The PDK used here is IHP SG13G2 with a modified .lib file: the timing, capacitance and power values were changed, while the .lef, .gds and wire RC files are unchanged. All results below are for the modified .lib, and differ from what the original PDK gives.

--- config.mk ---
export PLATFORM = ihp-sg13g2
export DESIGN_NAME = vliw_fetch_unit
export DESIGN_NICKNAME = d
export VERILOG_FILES = /design/src/rtl/vliw_fetch_unit.sv
export SDC_FILE = /design/constraint.sdc
export NUM_CORES = 1
export LEC_CHECK = 0
export BUFFER_PORTS_ARGS = -buffer_cell sg13g2_buf_2
export CAP_MARGIN = 20
export CORE_UTILIZATION = 51
export DETAILED_ROUTE_END_ITERATION = 8
export LIB_FILES = /design/modified/sg13g2_stdcell_typ_1p20V_25C.lib
export PLACE_DENSITY = 0.76
export SLEW_MARGIN = 20
export SYNTH_ARGS = -nofsm -noshare
export SYNTH_HDL_FRONTEND = slang
export SYNTH_SLANG_ARGS = --single-unit
--- constraint.sdc ---
create_clock -name clk -period 0.8 [get_ports clk]
set_input_delay 0.12 -clock clk [delete_from_list [all_inputs] [get_ports clk]]
set_output_delay 0.12 -clock clk [all_outputs]
set_load 0.01 [all_outputs]
--- src/rtl/vliw_fetch_unit.sv ---
// VLIW fetch stage: issues bundle reads, buffers returned bundles, splits them into R/S slots.
// Latency: a response accepted in cycle N is presented to the decoder in cycle N+1 (no bypass).
// Backpressure: requests are credit-limited so that outstanding plus buffered bundles never exceed DEPTH.
module vliw_fetch_unit #(
    parameter int              AW       = 32,
    parameter logic [AW-1:0]   RESET_PC = '0,
    parameter int              DEPTH    = 2
) (
    input  logic          clk,
    input  logic          reset_n,

    output logic          imem_req,
    output logic [AW-1:0] imem_addr,
    input  logic          imem_ready,
    input  logic          imem_rvalid,
    input  logic [63:0]   imem_rdata,

    input  logic          dec_ready,
    output logic          bundle_valid,
    output logic [AW-1:0] bundle_pc,
    output logic [31:0]   r_instr,
    output logic [31:0]   s_instr,
    output logic [4:0]    R_opcode,
    output logic [4:0]    S_opcode,

    input  logic          redirect,
    input  logic [AW-1:0] redirect_pc,
    input  logic          halt,
    output logic          halted
);

    localparam int PW = (DEPTH > 1) ? $clog2(DEPTH) : 1;
    localparam int CW = $clog2(DEPTH + 1);
    localparam logic [PW-1:0] PTR_LAST = PW'(DEPTH - 1);
    localparam logic [CW:0]   CREDITS  = (CW + 1)'(DEPTH);

    typedef enum logic {
        ST_RUN  = 1'b0,
        ST_HALT = 1'b1
    } state_t;

    // Circular pointer advance that also works for non power-of-two depths.
    function automatic logic [PW-1:0] ptr_inc(input logic [PW-1:0] p);
        ptr_inc = (p == PTR_LAST) ? '0 : p + 1'b1;
    endfunction

    state_t state;
    state_t state_nxt;

    logic [AW-1:0] pc;
    logic [CW-1:0] drop_cnt;
    logic [CW-1:0] outstanding;
    logic          credit_ok;

    logic          accept;
    logic          resp_fire;
    logic          resp_deliver;
    logic          buf_pop;

    // Tag FIFO: addresses of requests whose responses will still be delivered
    logic [AW-1:0] tag_mem [DEPTH];
    logic [PW-1:0] tag_wr;
    logic [PW-1:0] tag_rd;
    logic [CW-1:0] tag_count;
    logic [AW-1:0] tag_head;

    // Bundle FIFO: {request address, R word, S word}
    logic [AW+63:0] buf_mem [DEPTH];
    logic [PW-1:0]  buf_wr;
    logic [PW-1:0]  buf_rd;
    logic [CW-1:0]  buf_count;
    logic [AW+63:0] buf_head;

    // Outstanding = live tagged requests plus those already condemned to be dropped.
    assign outstanding = tag_count + drop_cnt;
    assign credit_ok   = ({1'b0, outstanding} + {1'b0, buf_count}) < CREDITS;

    assign accept       = imem_req && imem_ready;
    assign resp_fire    = imem_rvalid && (outstanding != '0);
    assign resp_deliver = resp_fire && (drop_cnt == '0) && !redirect;
    assign buf_pop      = bundle_valid && dec_ready && !redirect;

    assign tag_head = tag_mem[tag_rd];
    assign buf_head = buf_mem[buf_rd];

    assign imem_addr    = pc;
    assign bundle_valid = (buf_count != '0);
    assign bundle_pc    = buf_head[AW+63:64];
    assign r_instr      = buf_head[63:32];
    assign s_instr      = buf_head[31:0];
    assign R_opcode     = r_instr[31:27];
    assign S_opcode     = s_instr[31:27];

    // FSM state register
    always_ff @(posedge clk) begin
        if (!reset_n) begin
            state <= ST_RUN;
        end else begin
            state <= state_nxt;
        end
    end

    // FSM next state: redirect always restarts fetching, halt parks the unit
    always_comb begin
        state_nxt = state;
        case (state)
            ST_RUN:  if (halt && !redirect) state_nxt = ST_HALT;
            ST_HALT: if (redirect)          state_nxt = ST_RUN;
            default: state_nxt = ST_RUN;
        endcase
    end

    // FSM outputs: requests only while running and credits remain, never in reset or redirect cycles
    always_comb begin
        imem_req = 1'b0;
        halted   = 1'b0;
        case (state)
            ST_RUN:  imem_req = reset_n && !redirect && credit_ok;
            ST_HALT: halted   = 1'b1;
            default: ;
        endcase
    end

    // Fetch address: redirect target is bundle aligned, otherwise advance on each accepted request
    always_ff @(posedge clk) begin
        if (!reset_n) begin
            pc <= RESET_PC;
        end else if (redirect) begin
            pc <= redirect_pc & ~AW'(7);
        end else if (accept) begin
            pc <= pc + AW'(8);
        end
    end

    // Drop counter: on redirect every in-flight response becomes stale, minus one arriving now
    always_ff @(posedge clk) begin
        if (!reset_n) begin
            drop_cnt <= '0;
        end else if (redirect) begin
            drop_cnt <= outstanding - CW'(resp_fire);
        end else if (resp_fire && (drop_cnt != '0)) begin
            drop_cnt <= drop_cnt - 1'b1;
        end
    end

    // Tag FIFO control: push on accepted request, pop on delivered response, flush on redirect
    always_ff @(posedge clk) begin
        if (!reset_n || redirect) begin
            tag_wr    <= '0;
            tag_rd    <= '0;
            tag_count <= '0;
        end else begin
            if (accept) begin
                tag_wr <= ptr_inc(tag_wr);
            end
            if (resp_deliver) begin
                tag_rd <= ptr_inc(tag_rd);
            end
            if (accept && !resp_deliver) begin
                tag_count <= tag_count + 1'b1;
            end else if (!accept && resp_deliver) begin
                tag_count <= tag_count - 1'b1;
            end
        end
    end

    // Tag storage: remember the address of each accepted request
    always_ff @(posedge clk) begin
        if (accept) begin
            tag_mem[tag_wr] <= pc;
        end
    end

    // Bundle FIFO control: push delivered responses, pop on decoder handshake, flush on redirect
    always_ff @(posedge clk) begin
        if (!reset_n || redirect) begin
            buf_wr    <= '0;
            buf_rd    <= '0;
            buf_count <= '0;
        end else begin
            if (resp_deliver) begin
                buf_wr <= ptr_inc(buf_wr);
            end
            if (buf_pop) begin
                buf_rd <= ptr_inc(buf_rd);
            end
            if (resp_deliver && !buf_pop) begin
                buf_count <= buf_count + 1'b1;
            end else if (!resp_deliver && buf_pop) begin
                buf_count <= buf_count - 1'b1;
            end
        end
    end

    // Bundle storage: tag each delivered bundle with its request address
    always_ff @(posedge clk) begin
        if (resp_deliver) begin
            buf_mem[buf_wr] <= {tag_head, imem_rdata};
        end
    end

endmodule
--- ihp-sg13g2_excerpts/config.mk ---
# Excerpt of ihp-sg13g2/config.mk
# The design's config.mk overrides what is set with ?=.
export DONT_USE_CELLS += \
sg13g2_lgcp_1 \
sg13g2_sighold \
sg13g2_slgcp_1 \
sg13g2_dfrbp_2
export CORE_MARGIN ?= 17.5
export PLACE_DENSITY ?= 0.65
export MIN_ROUTING_LAYER    ?= Metal2
export MAX_ROUTING_LAYER    ?= Metal5
--- ihp-sg13g2_excerpts/tech.lef ---
# Excerpt of ihp-sg13g2/lef/sg13g2_tech.lef
LAYER Metal2
  TYPE ROUTING ;
  DIRECTION VERTICAL ;
  PITCH 0.48 ;
  WIDTH 0.20 ;
END Metal2
LAYER Metal3
  TYPE ROUTING ;
  DIRECTION HORIZONTAL ;
  PITCH 0.42 ;
  WIDTH 0.20 ;
END Metal3
LAYER Metal4
  TYPE ROUTING ;
  DIRECTION VERTICAL ;
  PITCH 0.48 ;
  WIDTH 0.20 ;
END Metal4
LAYER Metal5
  TYPE ROUTING ;
  DIRECTION HORIZONTAL ;
  PITCH 0.42 ;
  WIDTH 0.20 ;
END Metal5
# Excerpt of ihp-sg13g2/lef/sg13g2_stdcell.lef
SITE CoreSite
  CLASS CORE ;
  SIZE 0.48 BY 3.78 ;
END CoreSite
--- ihp-sg13g2_excerpts/setRC.tcl ---
# Excerpt of ihp-sg13g2/setRC.tcl
# Resistance in kohm and capacitance in pF, per um of wire. Final timing uses extracted values instead.
set_layer_rc -layer Metal2 -resistance 2.53519E-03 -capacitance 1.69121E-04
set_layer_rc -layer Metal3 -resistance 1.54329E-03 -capacitance 1.82832E-04
set_layer_rc -layer Metal4 -resistance 6.31424E-04 -capacitance 1.66454E-04
set_layer_rc -layer Metal5 -resistance 6.84051E-04 -capacitance 8.57431E-05
set_wire_rc -signal -resistance 2.07259E-03 -capacitance 1.73072E-04
set_wire_rc -clock -resistance 2.48603E-03 -capacitance 1.44812E-04
--- ihp-sg13g2_excerpts/modified/cells.lib ---
/* modified .lib (not the original values) */
/* An excerpt, not the whole library; the values are the modified ones that the flow read. It holds,
   for a selection of cell families, the type with the most total area after synthesis (run 1). Some
   cells of the worst setup path after synthesis (run 1) are included. Some of that path's arcs have
   their delay table, with only the index points near the path's slews and loads. Where several
   tables fit an arc's edges, the slowest sets its delay; tables that set no delay on this path are
   left out. The other tables are samples, cut to their first index points. Other cells, attributes
   and tables are omitted. */
/* /design/modified/sg13g2_stdcell_typ_1p20V_25C.lib (modified) */
library (sg13g2_stdcell_typ_1p20V_25C) {
  delay_model : table_lookup;
  capacitive_load_unit (1,pf);
  leakage_power_unit : "1pW";
  time_unit : "1ns";
  voltage_unit : "1V";
  input_threshold_pct_fall : 50;
  input_threshold_pct_rise : 50;
  nom_voltage : 1.2;
  output_threshold_pct_fall : 50;
  output_threshold_pct_rise : 50;
  slew_lower_threshold_pct_fall : 20;
  slew_lower_threshold_pct_rise : 20;
  slew_upper_threshold_pct_fall : 80;
  slew_upper_threshold_pct_rise : 80;
  power_lut_template (POWER_7x7ds1) {
    variable_1 : input_transition_time;
    variable_2 : total_output_net_capacitance;
  }
  lu_table_template (TIMING_DELAY_7x7ds1) {
    variable_1 : input_net_transition;
    variable_2 : total_output_net_capacitance;
  }
  power_lut_template (passive_POWER_7x1ds1) {
    variable_1 : input_transition_time;
  }
  cell (sg13g2_a21oi_1) {
    area : 9.072;
    cell_leakage_power : 62.9624;
    pin (Y) {
      direction : "output";
      function : "!((A1*A2)+B1)";
      max_capacitance : 0.3;
      timing () {
        related_pin : "A2";
        timing_sense : negative_unate;
        timing_type : combinational;
        cell_rise (TIMING_DELAY_7x7ds1) {
          index_1 ("0.0186, 0.0966");
          index_2 ("0.001, 0.0234, 0.039");
          values ( \
            "0.0318684, 0.108142, 0.160543", \
            "0.0482122, 0.127389, 0.179872" \
          );
        }
      }
      internal_power () {
        related_pin : "B1";
        rise_power (POWER_7x7ds1) {
          index_1 ("0.0186, 0.0966, 0.174");
          index_2 ("0.001, 0.0234, 0.039");
          values ( \
            "0.00308669, 0.00370255, 0.00364574", \
            "0.00300488, 0.00336001, 0.00342612", \
            "0.00321684, 0.00325465, 0.00333655" \
          );
        }
      }
    }
    pin (A1) {
      direction : "input";
      capacitance : 0.00319476;
      rise_capacitance : 0.00316508;
      fall_capacitance : 0.00322444;
    }
    pin (A2) {
      direction : "input";
      capacitance : 0.00323246;
      rise_capacitance : 0.00328157;
      fall_capacitance : 0.00318335;
    }
    pin (B1) {
      direction : "input";
      capacitance : 0.00305099;
      rise_capacitance : 0.00312573;
      fall_capacitance : 0.00297626;
    }
  }
  cell (sg13g2_and2_1) {
    area : 9.072;
    cell_leakage_power : 66.0528;
    pin (X) {
      direction : "output";
      function : "(A*B)";
      max_capacitance : 0.3;
      timing () {
        related_pin : "A";
        timing_sense : positive_unate;
        timing_type : combinational;
        cell_rise (TIMING_DELAY_7x7ds1) {
          index_1 ("0.0186, 0.0966");
          index_2 ("0.001, 0.0234, 0.039");
          values ( \
            "0.0384525, 0.0783476, 0.103695", \
            "0.0571226, 0.0975821, 0.122886" \
          );
        }
      }
    }
    pin (A) {
      direction : "input";
      capacitance : 0.0020849;
      rise_capacitance : 0.00208638;
      fall_capacitance : 0.00208341;
    }
    pin (B) {
      direction : "input";
      capacitance : 0.00207962;
      rise_capacitance : 0.00212339;
      fall_capacitance : 0.00203585;
    }
  }
  cell (sg13g2_buf_4) {
    area : 14.5152;
    pin (X) {
      direction : "output";
      function : "A";
      max_capacitance : 1.2;
      timing () {
        related_pin : "A";
        timing_sense : positive_unate;
        timing_type : combinational;
        cell_fall (TIMING_DELAY_7x7ds1) {
          index_1 ("0.0186, 0.0966");
          index_2 ("0.001, 0.0936, 0.156");
          values ( \
            "0.0418379, 0.0848528, 0.10858", \
            "0.0668962, 0.110587, 0.134419" \
          );
        }
      }
    }
    pin (A) {
      direction : "input";
      capacitance : 0.00299874;
      rise_capacitance : 0.00312595;
      fall_capacitance : 0.00287154;
    }
  }
  cell (sg13g2_buf_8) {
    area : 23.5872;
    cell_leakage_power : 588.787;
    pin (X) {
      direction : "output";
      function : "A";
      max_capacitance : 2.4;
    }
    pin (A) {
      direction : "input";
      capacitance : 0.00693828;
      rise_capacitance : 0.00705417;
      fall_capacitance : 0.0068224;
    }
  }
  cell (sg13g2_dfrbpq_1) {
    area : 48.9888;
    cell_leakage_power : 347.151;
    pin (Q) {
      direction : "output";
      function : "IQ";
      max_capacitance : 0.3;
      timing () {
        related_pin : "CLK";
        timing_sense : non_unate;
        timing_type : rising_edge;
        cell_rise (TIMING_DELAY_7x7ds1) {
          index_1 ("0.0186, 0.0966, 0.174");
          index_2 ("0.001, 0.0234, 0.039");
          values ( \
            "0.117234, 0.166167, 0.198654", \
            "0.145412, 0.194776, 0.227351", \
            "0.164664, 0.213938, 0.246503" \
          );
        }
      }
    }
    pin (CLK) {
      direction : "input";
      capacitance : 0.00276968;
      rise_capacitance : 0.00296935;
      fall_capacitance : 0.00253673;
      internal_power () {
        rise_power (passive_POWER_7x1ds1) {
          index_1 ("0.0186, 0.0966");
          values ( \
            "0.0109363, 0.0105539" \
          );
        }
      }
    }
    pin (D) {
      direction : "input";
      capacitance : 0.00141962;
      rise_capacitance : 0.00140953;
      fall_capacitance : 0.00142972;
    }
    pin (RESET_B) {
      direction : "input";
      capacitance : 0.00508666;
      rise_capacitance : 0.00509659;
      fall_capacitance : 0.00507838;
    }
    ff (IQ,IQN) {
      clear : "RESET_B'";
      clocked_on : "CLK";
      next_state : "D";
    }
  }
  cell (sg13g2_inv_1) {
    area : 5.4432;
    cell_leakage_power : 66.7834;
    pin (Y) {
      direction : "output";
      function : "!(A)";
      max_capacitance : 0.3;
      timing () {
        related_pin : "A";
        timing_sense : negative_unate;
        timing_type : combinational;
        cell_rise (TIMING_DELAY_7x7ds1) {
          index_1 ("0.0186, 0.0966");
          index_2 ("0.001, 0.0234, 0.039");
          values ( \
            "0.010488, 0.0432974, 0.0653499", \
            "0.020315, 0.0649633, 0.0878944" \
          );
        }
      }
    }
    pin (A) {
      direction : "input";
      capacitance : 0.0025807;
      rise_capacitance : 0.00262728;
      fall_capacitance : 0.00253414;
    }
  }
  cell (sg13g2_mux2_1) {
    area : 18.144;
    cell_leakage_power : 157.657;
    pin (X) {
      direction : "output";
      function : "(!S*A0)+(S*A1)";
      max_capacitance : 0.3;
      timing () {
        related_pin : "A0";
        timing_sense : positive_unate;
        timing_type : combinational;
        cell_rise (TIMING_DELAY_7x7ds1) {
          index_1 ("0.0186, 0.0966, 0.174");
          index_2 ("0.001, 0.0234");
          values ( \
            "0.0567666, 0.107509", \
            "0.0822841, 0.133266", \
            "0.0996486, 0.151272" \
          );
        }
      }
      internal_power () {
        related_pin : "S";
        rise_power (POWER_7x7ds1) {
          index_1 ("0.0186, 0.0966, 0.174");
          index_2 ("0.001, 0.0234, 0.039");
          values ( \
            "0.0120721, 0.0125783, 0.0126149", \
            "0.0119506, 0.0124312, 0.0125088", \
            "0.0119091, 0.0122955, 0.0123774" \
          );
        }
      }
    }
    pin (A0) {
      direction : "input";
      capacitance : 0.00258591;
      rise_capacitance : 0.0026254;
      fall_capacitance : 0.00254641;
    }
    pin (A1) {
      direction : "input";
      capacitance : 0.00268269;
      rise_capacitance : 0.00272202;
      fall_capacitance : 0.00264336;
    }
    pin (S) {
      direction : "input";
      capacitance : 0.00469679;
      rise_capacitance : 0.00473983;
      fall_capacitance : 0.00465375;
    }
  }
  cell (sg13g2_nand2_1) {
    area : 7.2576;
    cell_leakage_power : 54.4346;
    pin (Y) {
      direction : "output";
      function : "!(A*B)";
      max_capacitance : 0.3;
    }
    pin (A) {
      direction : "input";
      capacitance : 0.00236646;
      rise_capacitance : 0.00240066;
      fall_capacitance : 0.00233226;
    }
    pin (B) {
      direction : "input";
      capacitance : 0.00244206;
      rise_capacitance : 0.00253874;
      fall_capacitance : 0.00234536;
    }
  }
  cell (sg13g2_nand4_1) {
    area : 10.8864;
    pin (Y) {
      direction : "output";
      function : "!(A*B*C*D)";
      max_capacitance : 0.3;
      timing () {
        related_pin : "D";
        timing_sense : negative_unate;
        timing_type : combinational;
        cell_fall (TIMING_DELAY_7x7ds1) {
          index_1 ("0.0186, 0.0966");
          index_2 ("0.001, 0.0234");
          values ( \
            "0.058899, 0.185232", \
            "0.0772437, 0.205889" \
          );
        }
      }
    }
    pin (A) {
      direction : "input";
      capacitance : 0.00235424;
      rise_capacitance : 0.00238003;
      fall_capacitance : 0.00232846;
    }
    pin (B) {
      direction : "input";
      capacitance : 0.00246848;
      rise_capacitance : 0.00254772;
      fall_capacitance : 0.00238923;
    }
    pin (C) {
      direction : "input";
      capacitance : 0.00248384;
      rise_capacitance : 0.0025735;
      fall_capacitance : 0.00239417;
    }
    pin (D) {
      direction : "input";
      capacitance : 0.00245946;
      rise_capacitance : 0.00255944;
      fall_capacitance : 0.00235948;
    }
  }
  cell (sg13g2_nor2_1) {
    area : 7.2576;
    cell_leakage_power : 41.4618;
    pin (Y) {
      direction : "output";
      function : "!(A+B)";
      max_capacitance : 0.3;
    }
    pin (A) {
      direction : "input";
      capacitance : 0.00285824;
      rise_capacitance : 0.00283145;
      fall_capacitance : 0.00288503;
    }
    pin (B) {
      direction : "input";
      capacitance : 0.00274392;
      rise_capacitance : 0.0028132;
      fall_capacitance : 0.00267462;
    }
  }
  cell (sg13g2_nor4_2) {
    area : 21.7728;
    pin (Y) {
      direction : "output";
      function : "!(A+B+C+D)";
      max_capacitance : 0.6;
      timing () {
        related_pin : "A";
        timing_sense : negative_unate;
        timing_type : combinational;
        cell_rise (TIMING_DELAY_7x7ds1) {
          index_1 ("0.0186, 0.0966, 0.174");
          index_2 ("0.001, 0.0468");
          values ( \
            "0.0778428, 0.27028", \
            "0.095662, 0.288484", \
            "0.10732, 0.302158" \
          );
        }
      }
    }
    pin (A) {
      direction : "input";
      capacitance : 0.00541335;
      rise_capacitance : 0.00535081;
      fall_capacitance : 0.00547588;
    }
    pin (B) {
      direction : "input";
      capacitance : 0.00537413;
      rise_capacitance : 0.00535782;
      fall_capacitance : 0.00539043;
    }
    pin (C) {
      direction : "input";
      capacitance : 0.00533174;
      rise_capacitance : 0.00535814;
      fall_capacitance : 0.00530533;
    }
    pin (D) {
      direction : "input";
      capacitance : 0.00520193;
      rise_capacitance : 0.00537556;
      fall_capacitance : 0.0050283;
    }
  }
  cell (sg13g2_o21ai_1) {
    area : 9.072;
    cell_leakage_power : 72.1848;
    pin (Y) {
      direction : "output";
      function : "!((A1+A2)*B1)";
      max_capacitance : 0.3;
      timing () {
        related_pin : "A1";
        timing_sense : negative_unate;
        timing_type : combinational;
        cell_rise (TIMING_DELAY_7x7ds1) {
          index_1 ("0.0186, 0.0966, 0.174");
          index_2 ("0.001, 0.0234");
          values ( \
            "0.05481, 0.183374", \
            "0.0781856, 0.209946", \
            "0.0933849, 0.232687" \
          );
        }
      }
    }
    pin (A1) {
      direction : "input";
      capacitance : 0.00320297;
      rise_capacitance : 0.00329097;
      fall_capacitance : 0.00311497;
    }
    pin (A2) {
      direction : "input";
      capacitance : 0.00317357;
      rise_capacitance : 0.00335116;
      fall_capacitance : 0.00299598;
    }
    pin (B1) {
      direction : "input";
      capacitance : 0.00304915;
      rise_capacitance : 0.00313464;
      fall_capacitance : 0.00296366;
    }
  }
  cell (sg13g2_or2_1) {
    area : 9.072;
    cell_leakage_power : 78.1286;
    pin (X) {
      direction : "output";
      function : "(A+B)";
      max_capacitance : 0.3;
      timing () {
        related_pin : "A";
        timing_sense : positive_unate;
        timing_type : combinational;
        cell_rise (TIMING_DELAY_7x7ds1) {
          index_1 ("0.0186, 0.0966");
          index_2 ("0.001, 0.0234, 0.039");
          values ( \
            "0.0394567, 0.0856387, 0.116042", \
            "0.0654713, 0.11202, 0.14246" \
          );
        }
      }
    }
    pin (A) {
      direction : "input";
      capacitance : 0.00222187;
      rise_capacitance : 0.00221337;
      fall_capacitance : 0.00223037;
    }
    pin (B) {
      direction : "input";
      capacitance : 0.00206741;
      rise_capacitance : 0.00211406;
      fall_capacitance : 0.00202074;
    }
  }
  cell (sg13g2_tiehi) {
    area : 7.2576;
    cell_leakage_power : 34.8397;
    pin (L_HI) {
      direction : "output";
      function : "1";
    }
  }
  cell (sg13g2_xnor2_1) {
    area : 14.5152;
    cell_leakage_power : 153.866;
    pin (Y) {
      direction : "output";
      function : "!(A^B)";
      max_capacitance : 0.3;
    }
    pin (A) {
      direction : "input";
      capacitance : 0.00477852;
      rise_capacitance : 0.00480673;
      fall_capacitance : 0.00475031;
    }
    pin (B) {
      direction : "input";
      capacitance : 0.00432506;
      rise_capacitance : 0.00434317;
      fall_capacitance : 0.00430696;
    }
  }
  cell (sg13g2_xor2_1) {
    area : 14.5152;
    pin (X) {
      direction : "output";
      function : "(A^B)";
      max_capacitance : 0.3;
      timing () {
        related_pin : "B";
        timing_sense : positive_unate;
        timing_type : combinational;
        when : "!A";
        cell_fall (TIMING_DELAY_7x7ds1) {
          index_1 ("0.0186, 0.0966");
          index_2 ("0.001, 0.0234, 0.039");
          values ( \
            "0.0493883, 0.0865444, 0.108011", \
            "0.0684286, 0.106466, 0.128116" \
          );
        }
      }
    }
    pin (A) {
      direction : "input";
      capacitance : 0.00488348;
      rise_capacitance : 0.0049416;
      fall_capacitance : 0.00482535;
    }
    pin (B) {
      direction : "input";
      capacitance : 0.00436527;
      rise_capacitance : 0.00443425;
      fall_capacitance : 0.00429628;
    }
  }
}
# results with the modified .lib
Cells and area after synthesis (run 1), for the excerpt's cell types.
Instances and area: dfrbpq_1 (count 286, area of all instances 14010.8 um^2); mux2_1 (count 276, area of all instances 5007.7 um^2); a21oi_1 (count 91, area of all instances 825.6 um^2); o21ai_1 (count 68, area of all instances 616.9 um^2); buf_8 (count 19, area of all instances 448.2 um^2); nor2_1 (count 60, area of all instances 435.5 um^2); nand2_1 (count 54, area of all instances 391.9 um^2); buf_4 (count 21, area of all instances 304.8 um^2); xnor2_1 (count 12, area of all instances 174.2 um^2); xor2_1 (count 10, area of all instances 145.2 um^2); nand4_1 (count 12, area of all instances 130.6 um^2); and2_1 (count 11, area of all instances 99.8 um^2); inv_1 (count 13, area of all instances 70.8 um^2); nor4_2 (count 1, area of all instances 21.8 um^2); or2_1 (count 2, area of all instances 18.1 um^2); tiehi (count 1, area of all instances 7.3 um^2); other types (22) (count 179, area of all instances 1632.6 um^2); all cells (count 1116, area of all instances 24341.7 um^2).

Cell delays on the worst setup path before layout (run 1). No wires, ideal clock.

Path kind: register to register. Clock arrival at the launching flip-flop: 0.0000 ns.

Arc by arc: dfrbpq_1 (pins CLK -> Q, transitions rise -> rise, input slew 0.0000 ns, fanout 2, output load 0.0170 pF, cell delay 0.1455 ns, output arrival 0.1455 ns); buf_8 (pins A -> X, transitions rise -> rise, input slew 0.0591 ns, fanout 5, output load 0.0139 pF, cell delay 0.0540 ns, output arrival 0.1995 ns); nand4_1 (pins D -> Y, transitions rise -> fall, input slew 0.0150 ns, fanout 1, output load 0.0029 pF, cell delay 0.0686 ns, output arrival 0.2681 ns); buf_4 (pins A -> X, transitions fall -> fall, input slew 0.0540 ns, fanout 4, output load 0.0133 pF, cell delay 0.0589 ns, output arrival 0.3270 ns); nor4_2 (pins A -> Y, transitions fall -> rise, input slew 0.0178 ns, fanout 6, output load 0.0199 pF, cell delay 0.1569 ns, output arrival 0.4839 ns); buf_8 (pins A -> X, transitions rise -> rise, input slew 0.1592 ns, fanout 10, output load 0.0261 pF, cell delay 0.0829 ns, output arrival 0.5668 ns); nand4_1 (pins D -> Y, transitions rise -> fall, input slew 0.0221 ns, fanout 1, output load 0.0043 pF, cell delay 0.0783 ns, output arrival 0.6452 ns); xor2_1 (pins B -> X, transitions fall -> fall, input slew 0.0613 ns, fanout 1, output load 0.0032 pF, cell delay 0.0635 ns, output arrival 0.7086 ns); a21oi_1 (pins A2 -> Y, transitions fall -> rise, input slew 0.0289 ns, fanout 1, output load 0.0014 pF, cell delay 0.0354 ns, output arrival 0.7440 ns).

Arrival time: 0.7440 ns. Data required time: 0.7122 ns. Setup slack: -0.0319 ns.

# results with the modified .lib
==> results of run 1 <==
[per-layer routing]
layer   vias to the layer above  wire [um]  GRT usage
Metal1                     5191          -          -
Metal2                     4276      25700      0.231
Metal3                      127      21400      0.155
Metal4                        0        661          0
Metal5                        -          0          0
[state kept, by name (all words and copies together) (netlist names), named ones only]
| signal | cells |
|---|---|
| buf_mem | 186 |
| imem_addr | 29 |
| state | 1 |
| tag_count | 2 |
| tag_wr | 1 |
| tag_rd | 1 |
| buf_wr | 1 |
| drop_cnt | 2 |
| tag_mem | 58 |
| buf_count | 2 |
| buf_rd | 1 |
[placed cells by master, fill, tap and decap left out, types with 10 or more instances in the layout]
cell / Yosys / layout
xnor2_1: 12 / 12
nand3_1: 18 / 18
nor2b_1: 32 / 32
dfrbpq_1: 286 / 275
a21oi_1: 91 / 88
inv_1: 13 / 13
xor2_1: 10 / 10
buf_4: 21 / 25
o21ai_1: 68 / 68
dfrbpq_2: 0 / 11
buf_1: 50 / 115
mux2_1: 276 / 276
nor2_1: 60 / 53
and2_1: 11 / 10
buf_16: 0 / 69
nand2_1: 54 / 48
tiehi: 1 / 286
buf_2: 28 / 263
buf_8: 19 / 50
nand4_1: 12 / 12
[what timing repair did]
item,in CTS,in global routing
endpoints found under the setup margin,333,327
pin swaps,15,31
gates resized for setup,114,143
setup buffers,14,22
[worst min-delay path: stages]
cell    delay, ns
buf_2        0.04
nor2_1       0.04
nor2_1       0.02
[final cells by class]
cell class                 count  share of cell area
clock buffer                  49              0.0611
clock inverter                 1            0.000219
inverter                      13             0.00213
multi-input combinational    697               0.273
sequential                   286               0.423
tie                          292              0.0639
timing repair buffer         473               0.177
[where the power goes]
group	internal (mW)	switching [mW]	total (mW)
Combinational	3.19	2.01	5.20
Sequential	21.4	0.512	21.9
Clock	10.6	3.91	14.5
Total	35.2	6.43	41.6
[metrics by stage]
stage | cells | area (sq um) | setup WS, ns
2_1_floorplan | 1406 | 26500 | -0.00234
3_3_place_gp | 1726 | 28800 | -0.122
3_5_place_dp | 1726 | 28800 | -0.146
4_1_cts | 1790 | 31800 | -0.0287
5_1_grt | 1811 | 33200 | -0.0803
6_report | 1811 | 33200 | -0.0165
[logic make-up after synthesis]
logic type | count (synthesis)
muxes | 277
and+or+nand+nor | 226
DFF | 286
buffers and inverters | 131
xor gates and xnor gates | 22
AOI/OAI and AO/OA | 172
other | 2
[how the worst min path moves through the flow]
stage | depth (start not counted) | end | slack, ns
floorplan | 2 | imem_addr[30] | 0.19
global placement | 2 | buf_mem[1][90] | 0.20
detailed placement | 2 | buf_mem[1][91] | 0.20
CTS | 3 | imem_addr[29] | 0.04
global route | 3 | imem_addr[29] | 0.04
finish | 3 | state | 0.06
==> flow_summary.ini, run 1 <==
[setup_path]
crit_start = drop_cnt[1]
reg2regPathDepth = 10
crit_fanout = 8
cp_slowest_cell = dfrbpq_2
end_kind = register
cp-endpoint = imem_addr[25]
r2r-end = imem_addr[25]
crit_type = reg2reg
critPathMaxStageDelay_ns = 0.14
timing.rr.start = drop_cnt[1]
cp_num_buf_inv = 4
cp_data_arrival_time_ns = 0.90
path_cells = xnor2_1 -> o21ai_1 -> buf_2 -> buf_2 -> a21oi_2 -> buf_8 -> buf_8 -> nand3_1 -> xnor2_1 -> a21oi_1
crit_family = buffers and inverters
worstPathRequired_ns = 0.88
start_kind = register
ff2ff_setup_slack_ns = -0.02
path_depth = 10

[timing]
maxSlewHeadroom = 0.938
worstMarginPinSlew_ns = 0.156
timing.hold.ws_ns = 0.0595
fmax_ghz = 1.22
setup_violations = 27
fin_skew_ns = 0.00382
fanout_violations = 0
period_share = 1.02
finalMaxSlewViolations = 0
setup_slack_ns = -0.0165
finalCriticalPeriod_ns = 0.817
hold_viol_final = 0
finalSetupTns_ns = -0.124
rsz0062_at_grt = true

[yosys]
synth_compound_area_frac = 0.0656
syn_avg_cell_area_sq_um = 21.8
synth-simple-area-share = 0.0794
synth-seq-cells = 286
synth_top_area_cell = dfrbpq_1
ys_top_cells_by_area = dfrbpq_1 (58%), mux2_1 (21%), a21oi_1 (3.4%), o21ai_1 (2.5%), buf_8 (1.8%)
synth_comb_area_leader = multiplexers
syn_area_sq_um = 24300
synthTopCellsByCount = dfrbpq_1 (286), mux2_1 (276), a21oi_1 (91)
synth-xor-area-share = 0.0131
ys_seq_area_frac = 0.576
ys.flop_type = dfrbpq_1
synth_most_common_cell = dfrbpq_1
muxShareOfSynthArea = 0.207
synth.top_cell.area_share = 0.576
synthCells = 1116
yosysUniqueCellTypes = 38
yosys_warnings = 1

[clocking]
hold_buffers = 0
cts_buffers = 45
cts_tree = built
clk_latency_ns = 0.18
clock_path_buffers = 3
clk_pin_slew_ns = 0.02
root_buffer = buf_8
cts.htree.levels = 3
cts_sinks = 286

[final_layout]
fin_nets = 1911
area_growth_pct = 36.2
multi_input_area_sq_um = 9040
antennaDiodeCount = 0
fillers = 1975
final_core_util = 0.706
seq_area_sq_um = 14000
drive_gt1_frac = 0.252

[place]
hpwl_mm = 36.4
place_congestion = 0.556
io_buffers = 234

[routing]
ant_nets = 0
routed_wl_mm = 47.7
drc = 0
first_iter_violations = 408
routedWlPerCell_um = 26.4
num_vias = 9594
via_per_inst = 5.30
drt_first_pass_iters = 4

[grt]
antenna_found_initial = 0
grt_util_all_layers = 0.0946
grt_pass1_vias = 10300
gr-total-overflow = 0
grt_pass1_wl_mm = 72.2
grt_max_degree = 9

[power]
leakage_nw = 756
peakVddDrop_mv = 17.7
power.total_mw = 41.6
p_per_area_nw_per_um2 = 1250

[floorplan]
die_w_um = 253
core_area_sq_um = 47000
rows = 57
die_h_um = 253
start_util = 0.518
dieArea_sq_um = 64200
num_tap_cells = 0
pin_count = 244

[hold_path]
worstHoldStart = halt
hold_path.class = in2reg

[run_status]
status = finished with violations
violations = setup timing

[run]
maxCapViolations = 0
Note: power is estimated with default switching activity, not from simulation.
==> inputs of run 2 (changes only) <==
- CORE_UTILIZATION: 51 -> 55
- PLACE_DENSITY: 0.76 -> 0.78
- clock period: 0.8 -> 0.9 ns (I/O delays scaled with it)
# results with the modified .lib
==> run 2 against run 1 <==
  * The flow now finishes without violations
  * Utilization shrank 0.11 points
  * Fmax shrank 4.5%
  * Cell area shrank 7.3%
  * Die area shrank 6.3%
  * Register-to-register slack gained 0.06 ns
  * Non-clock buffer count shrank 65
  * Worst hold slack gained 0.010 ns
  * Critical path depth shrank 3
  * Combinational power shrank 17%
  * Routed wire length shrank 6.9%
  * Worst setup slack gained 0.061 ns
  * Clock power shrank 11%
==> flow_summary.ini, run 2 (same netlist as run 1, synthesis figures left out) <==
[floorplan]
start_util = 0.558
core_area_sq_um = 43600
dieArea_sq_um = 60200
die_w_um = 245
die_h_um = 245
rows = 55
pin_count = 244
num_tap_cells = 0

[final_layout]
regMostFlops = buf_mem
layout.cells.most_common_list = buf_2 (294), tiehi (286), dfrbpq_1 (280)
drive_gt1_frac = 0.215
finalNonFillerCells = 1746
final_common_cell = buf_2
largest_reg_flops = 186
final_core_util = 0.705
area_growth_pct = 26.3
antennaDiodeCount = 0
fin_nets = 1846

[clocking]
cts.htree.levels = 3
cts_tree = built
root_buffer = buf_8
cts_sinks = 286
clk_latency_ns = 0.18
cts_buffers = 45
hold_buffers = 0
clk_pin_slew_ns = 0.02
clock_path_buffers = 3

[routing]
first_iter_violations = 344
drc = 0
num_vias = 9201
routedWlPerCell_um = 25.4
ant_nets = 0
wl_metal2_mm = 23.4
routed_wl_mm = 44.4
wl_metal3_mm = 20.6
wl_metal4_um = 402
drt_first_pass_iters = 4
via_per_inst = 5.27

[power]
leakage_nw = 661
power.total_mw = 36.6
peakVddDrop_mv = 16.2
p_per_area_nw_per_um2 = 1190

[setup_path]
timing.rr.start = imem_addr[5]
crit_fanout = 7
end_kind = register
crit_type = reg2reg
worstPathRequired_ns = 0.99
critPathMaxStageDelay_ns = 0.14
reg2regPathDepth = 7
cp_data_arrival_time_ns = 0.95
start_kind = register
crit_start = imem_addr[5]
r2r-end = imem_addr[26]
ff2ff_setup_slack_ns = 0.04
path_cells = nand4_1 -> nor4_2 -> buf_2 -> buf_1 -> nand3_1 -> o21ai_1 -> a21oi_1
cp_slowest_cell = dfrbpq_1
cp-endpoint = imem_addr[26]

[place]
io_buffers = 234
place_congestion = 0.562
dp.cells = 1695
hpwl_mm = 35.2

[grt]
gr-total-overflow = 0
grt_pass1_vias = 10000
grt_util_all_layers = 0.0960
antenna_found_initial = 0
grt_max_degree = 9
grt_pass1_wl_mm = 68.7

[timing]
fanout_violations = 0
worstMarginPinSlew_ns = 0.143
finalMaxSlewViolations = 0
finalCriticalPeriod_ns = 0.855
maxSlewHeadroom = 0.943
setup_violations = 0
timing.hold.ws_ns = 0.0698
fmax_ghz = 1.17
rsz0062_at_grt = true
hold_viol_final = 0
finalSetupTns_ns = 0
period_share = 0.950
fin_skew_ns = 0.00453

[hold_path]
hold_path.class = in2reg

[run_status]
status = complete, no violations

[run]
maxCapViolations = 0
==> run 2: cell types whose count changed in the layout (fill, tap and decap cells not counted), sizes merged <==
cell	delta
buf	-65
==> run 2: worst min-delay path by stage <==
stage | slack (ns) | end | cells after the start | startpoint
final | 0.07 | imem_addr[29] | 3 | redirect_pc[29]
after global routing | 0.04 | imem_addr[29] | 3 | redirect_pc[29]
after CTS | 0.05 | imem_addr[29] | 3 | redirect_pc[29]
after detailed placement | 0.20 | buf_mem[1][88] | 2 | buf_mem[1][88]
after global placement | 0.20 | buf_mem[1][74] | 2 | buf_mem[1][74]
after floorplan | 0.19 | buf_mem[1][67] | 2 | buf_mem[1][67]
==> run 2: critical path, delay by kind of cell (launching register included) <==
kind                   cells  cell delay [ns]
flip-flops                 1             0.14
buffers and inverters      2             0.17
AO/OA/AOI/OAI              2             0.12
AND/OR/NAND/NOR            3             0.34
==> run 2: per-stage QoR <==
| stage | instance area (sq um) | setup slack (ns) |
|---|---|---|
| after floorplan | 26400 | 0.0646 |
| after global placement | 28600 | -0.0357 |
| after global routing | 30800 | -0.00837 |
| after detailed placement | 28600 | -0.0534 |
| final | 30800 | 0.0447 |
| after CTS | 30600 | -0.00136 |
==> run 2: final cells by class <==
type	instances	area, sq um
flip-flops and latches	286	14000
fillers	1902	12900
multi-input cells	697	8910
repair buffers	408	3590
tie cells	292	2120
clock buffers	49	2030
inverters	13	70.8
clock inverters	1	7.26
==> run 2: where the power goes <==
group | internal (mW) | total (mW) | switching, mW
sequential | 19.0 | 19.4 | 0.452
combinational | 2.59 | 4.31 | 1.72
clock | 9.44 | 12.9 | 3.43
==> run 2: timing repair <==
item                                    CTS  global route
pin swaps                                 0             5
endpoints found under the setup margin   76           118
setup buffers                             0             1
resized for setup                        11            29
==> run 2: layer usage <==
layer,part of all wire,global-route usage
Metal5,0.00018,0
Metal3,0.46,0.159
Metal2,0.53,0.231
Metal4,0.0090,0.000432
==> inputs of run 3 (changes only) <==
- REMOVE_ABC_BUFFERS: default -> 1
# results with the modified .lib
==> run 3 against run 2 <==
  * Critical path depth decreased by 1
  * Clock power about the same
  * Register-to-register slack about the same
  * Cell count increased by 1.3%
  * Largest power group unchanged
==> flow_summary.ini, run 3 (same netlist as run 1, synthesis figures left out) <==
[run_status]
status = complete, no violations

[place]
place_congestion = 0.562
hpwl_mm = 35.7
dpl_worst_slack_ns = -0.0598
io_buffers = 234

[timing]
rsz0062_at_grt = true
period_share = 0.970
finalMaxSlewViolations = 0
maxSlewHeadroom = 0.937
setup_violations = 0
setup_slack_ns = 0.0271
fmax_ghz = 1.15
finalCriticalPeriod_ns = 0.873
worstMarginPinSlew_ns = 0.159
hold_viol_final = 0
fin_skew_ns = 0.00592
fanout_violations = 0

[setup_path]
worstPathRequired_ns = 0.76
crit_fanout = 5
end_kind = output pin
cp_data_arrival_time_ns = 0.74
start_kind = register
r2r-end = imem_addr[29]
ff2ff_setup_slack_ns = 0.05
reg2regPathDepth = 7
timing.rr.start = imem_addr[19]
cp_slowest_cell = dfrbpq_2
crit_type = reg2out
crit_start = drop_cnt[0]
path_cells = a21oi_1 -> o21ai_1 -> buf_1 -> and2_1 -> nor4_2 -> buf_2
critPathMaxStageDelay_ns = 0.16

[power]
peakVddDrop_mv = 14.0
power.total_mw = 36.6
leakage_nw = 653
p_per_area_nw_per_um2 = 1180

[routing]
drt_first_pass_iters = 4
num_vias = 9367
drc = 0
first_iter_violations = 333
routed_wl_mm = 44.8
ant_nets = 0
routedWlPerCell_um = 25.3
via_per_inst = 5.30

[final_layout]
antennaDiodeCount = 0
multi_input_area_sq_um = 8910
layout.cells.most_common_list = buf_2 (288), tiehi (286), dfrbpq_1 (280)
drive_gt1_frac = 0.211
area_growth_pct = 27.0
seq_area_sq_um = 14000
fin_nets = 1869
fillers = 1924
final_common_cell = buf_2
largest_reg_flops = 186
final_core_util = 0.709
regMostFlops = buf_mem

[hold_path]
hold_path.class = in2reg
whs_path_depth = 3
worstHoldStart = redirect_pc[30]
worstHoldEndpoint = imem_addr[30]

[clocking]
hold_buffers = 0
clk_latency_ns = 0.18
cts_sinks = 286
clock_path_buffers = 3
clk_pin_slew_ns = 0.02
cts_tree = built
cts.htree.levels = 3
cts_buffers = 45
root_buffer = buf_8

[grt]
grt_util_all_layers = 0.0968
grt_pass1_wl_mm = 69.6
grt_pass1_vias = 10200
gr-total-overflow = 0
grt_max_degree = 9
antenna_found_initial = 0

[floorplan]
start_util = 0.558
die_w_um = 245
die_h_um = 245
num_tap_cells = 0
pin_count = 244
dieArea_sq_um = 60200
core_area_sq_um = 43600
rows = 55

[run]
maxCapViolations = 0
run 3: timing repair:
item	CTS	global route
setup endpoints to repair	73	162
resized for setup	10	27
pin swaps	0	6
setup buffers	0	3
hold endpoints to repair	0	0
run 3: cell type report:
type / count / area share
clock buffers: 49 / 0.0656
clock inverters: 1 / 0.000235
inverters: 13 / 0.00229
multi-input cells: 697 / 0.288
flip-flops and latches: 286 / 0.454
tie cells: 292 / 0.0685
repair buffers: 431 / 0.122
run 3: power breakdown:
part / internal [mW] / switching (mW) / total [mW]
clock network: 9.44 / 3.43 / 12.9
logic: 2.59 / 1.70 / 4.29
registers: 19.0 / 0.450 / 19.4
total: 31.0 / 5.58 / 36.6
run 3: metal layers:
| layer | track usage | part of all wire | routed length (um) |
|---|---|---|---|
| Metal3 | 0.164 | 0.47 | 21000 |
| Metal2 | 0.229 | 0.52 | 23200 |
| Metal5 | 0 | 0 | 0 |
| Metal4 | 0.000432 | 0.013 | 588 |
run 3: metrics by stage:
| step | hold slack, ns | TNS, ns | instances | instance area, sq um |
|---|---|---|---|---|
| after global placement | 0.197 | -1.44 | 1715 | 28700 |
| after global routing | 0.0501 | -0.0487 | 1769 | 30900 |
| after CTS | 0.0541 | 0 | 1766 | 30800 |
| after detailed placement | 0.201 | -4.27 | 1716 | 28700 |
| after floorplan | 0.190 | -351.86 | 1288 | 25100 |
| final | 0.0686 | 0 | 1769 | 30900 |
run 3: how the worst max path moves through the flow:
stage | end | depth (start not counted) | slack (ns)
after floorplan | buf_mem[0][0] | 5 | -1.82
after global placement | buf_mem[0][61] | 10 | -0.03
after detailed placement | tag_mem[1][7] | 9 | -0.06
after CTS | bundle_pc[14] | 4 | 0.001
after global routing | imem_req | 6 | -0.02
final | imem_req | 6 | 0.03
run 3: critical path: cells and delay by family, from the launching register on:
family / cells / cell delay, ns
buffers and inverters: 2 / 0.14
AO/OA/AOI/OAI: 2 / 0.19
flip-flops: 1 / 0.16
AND/OR/NAND/NOR: 2 / 0.07
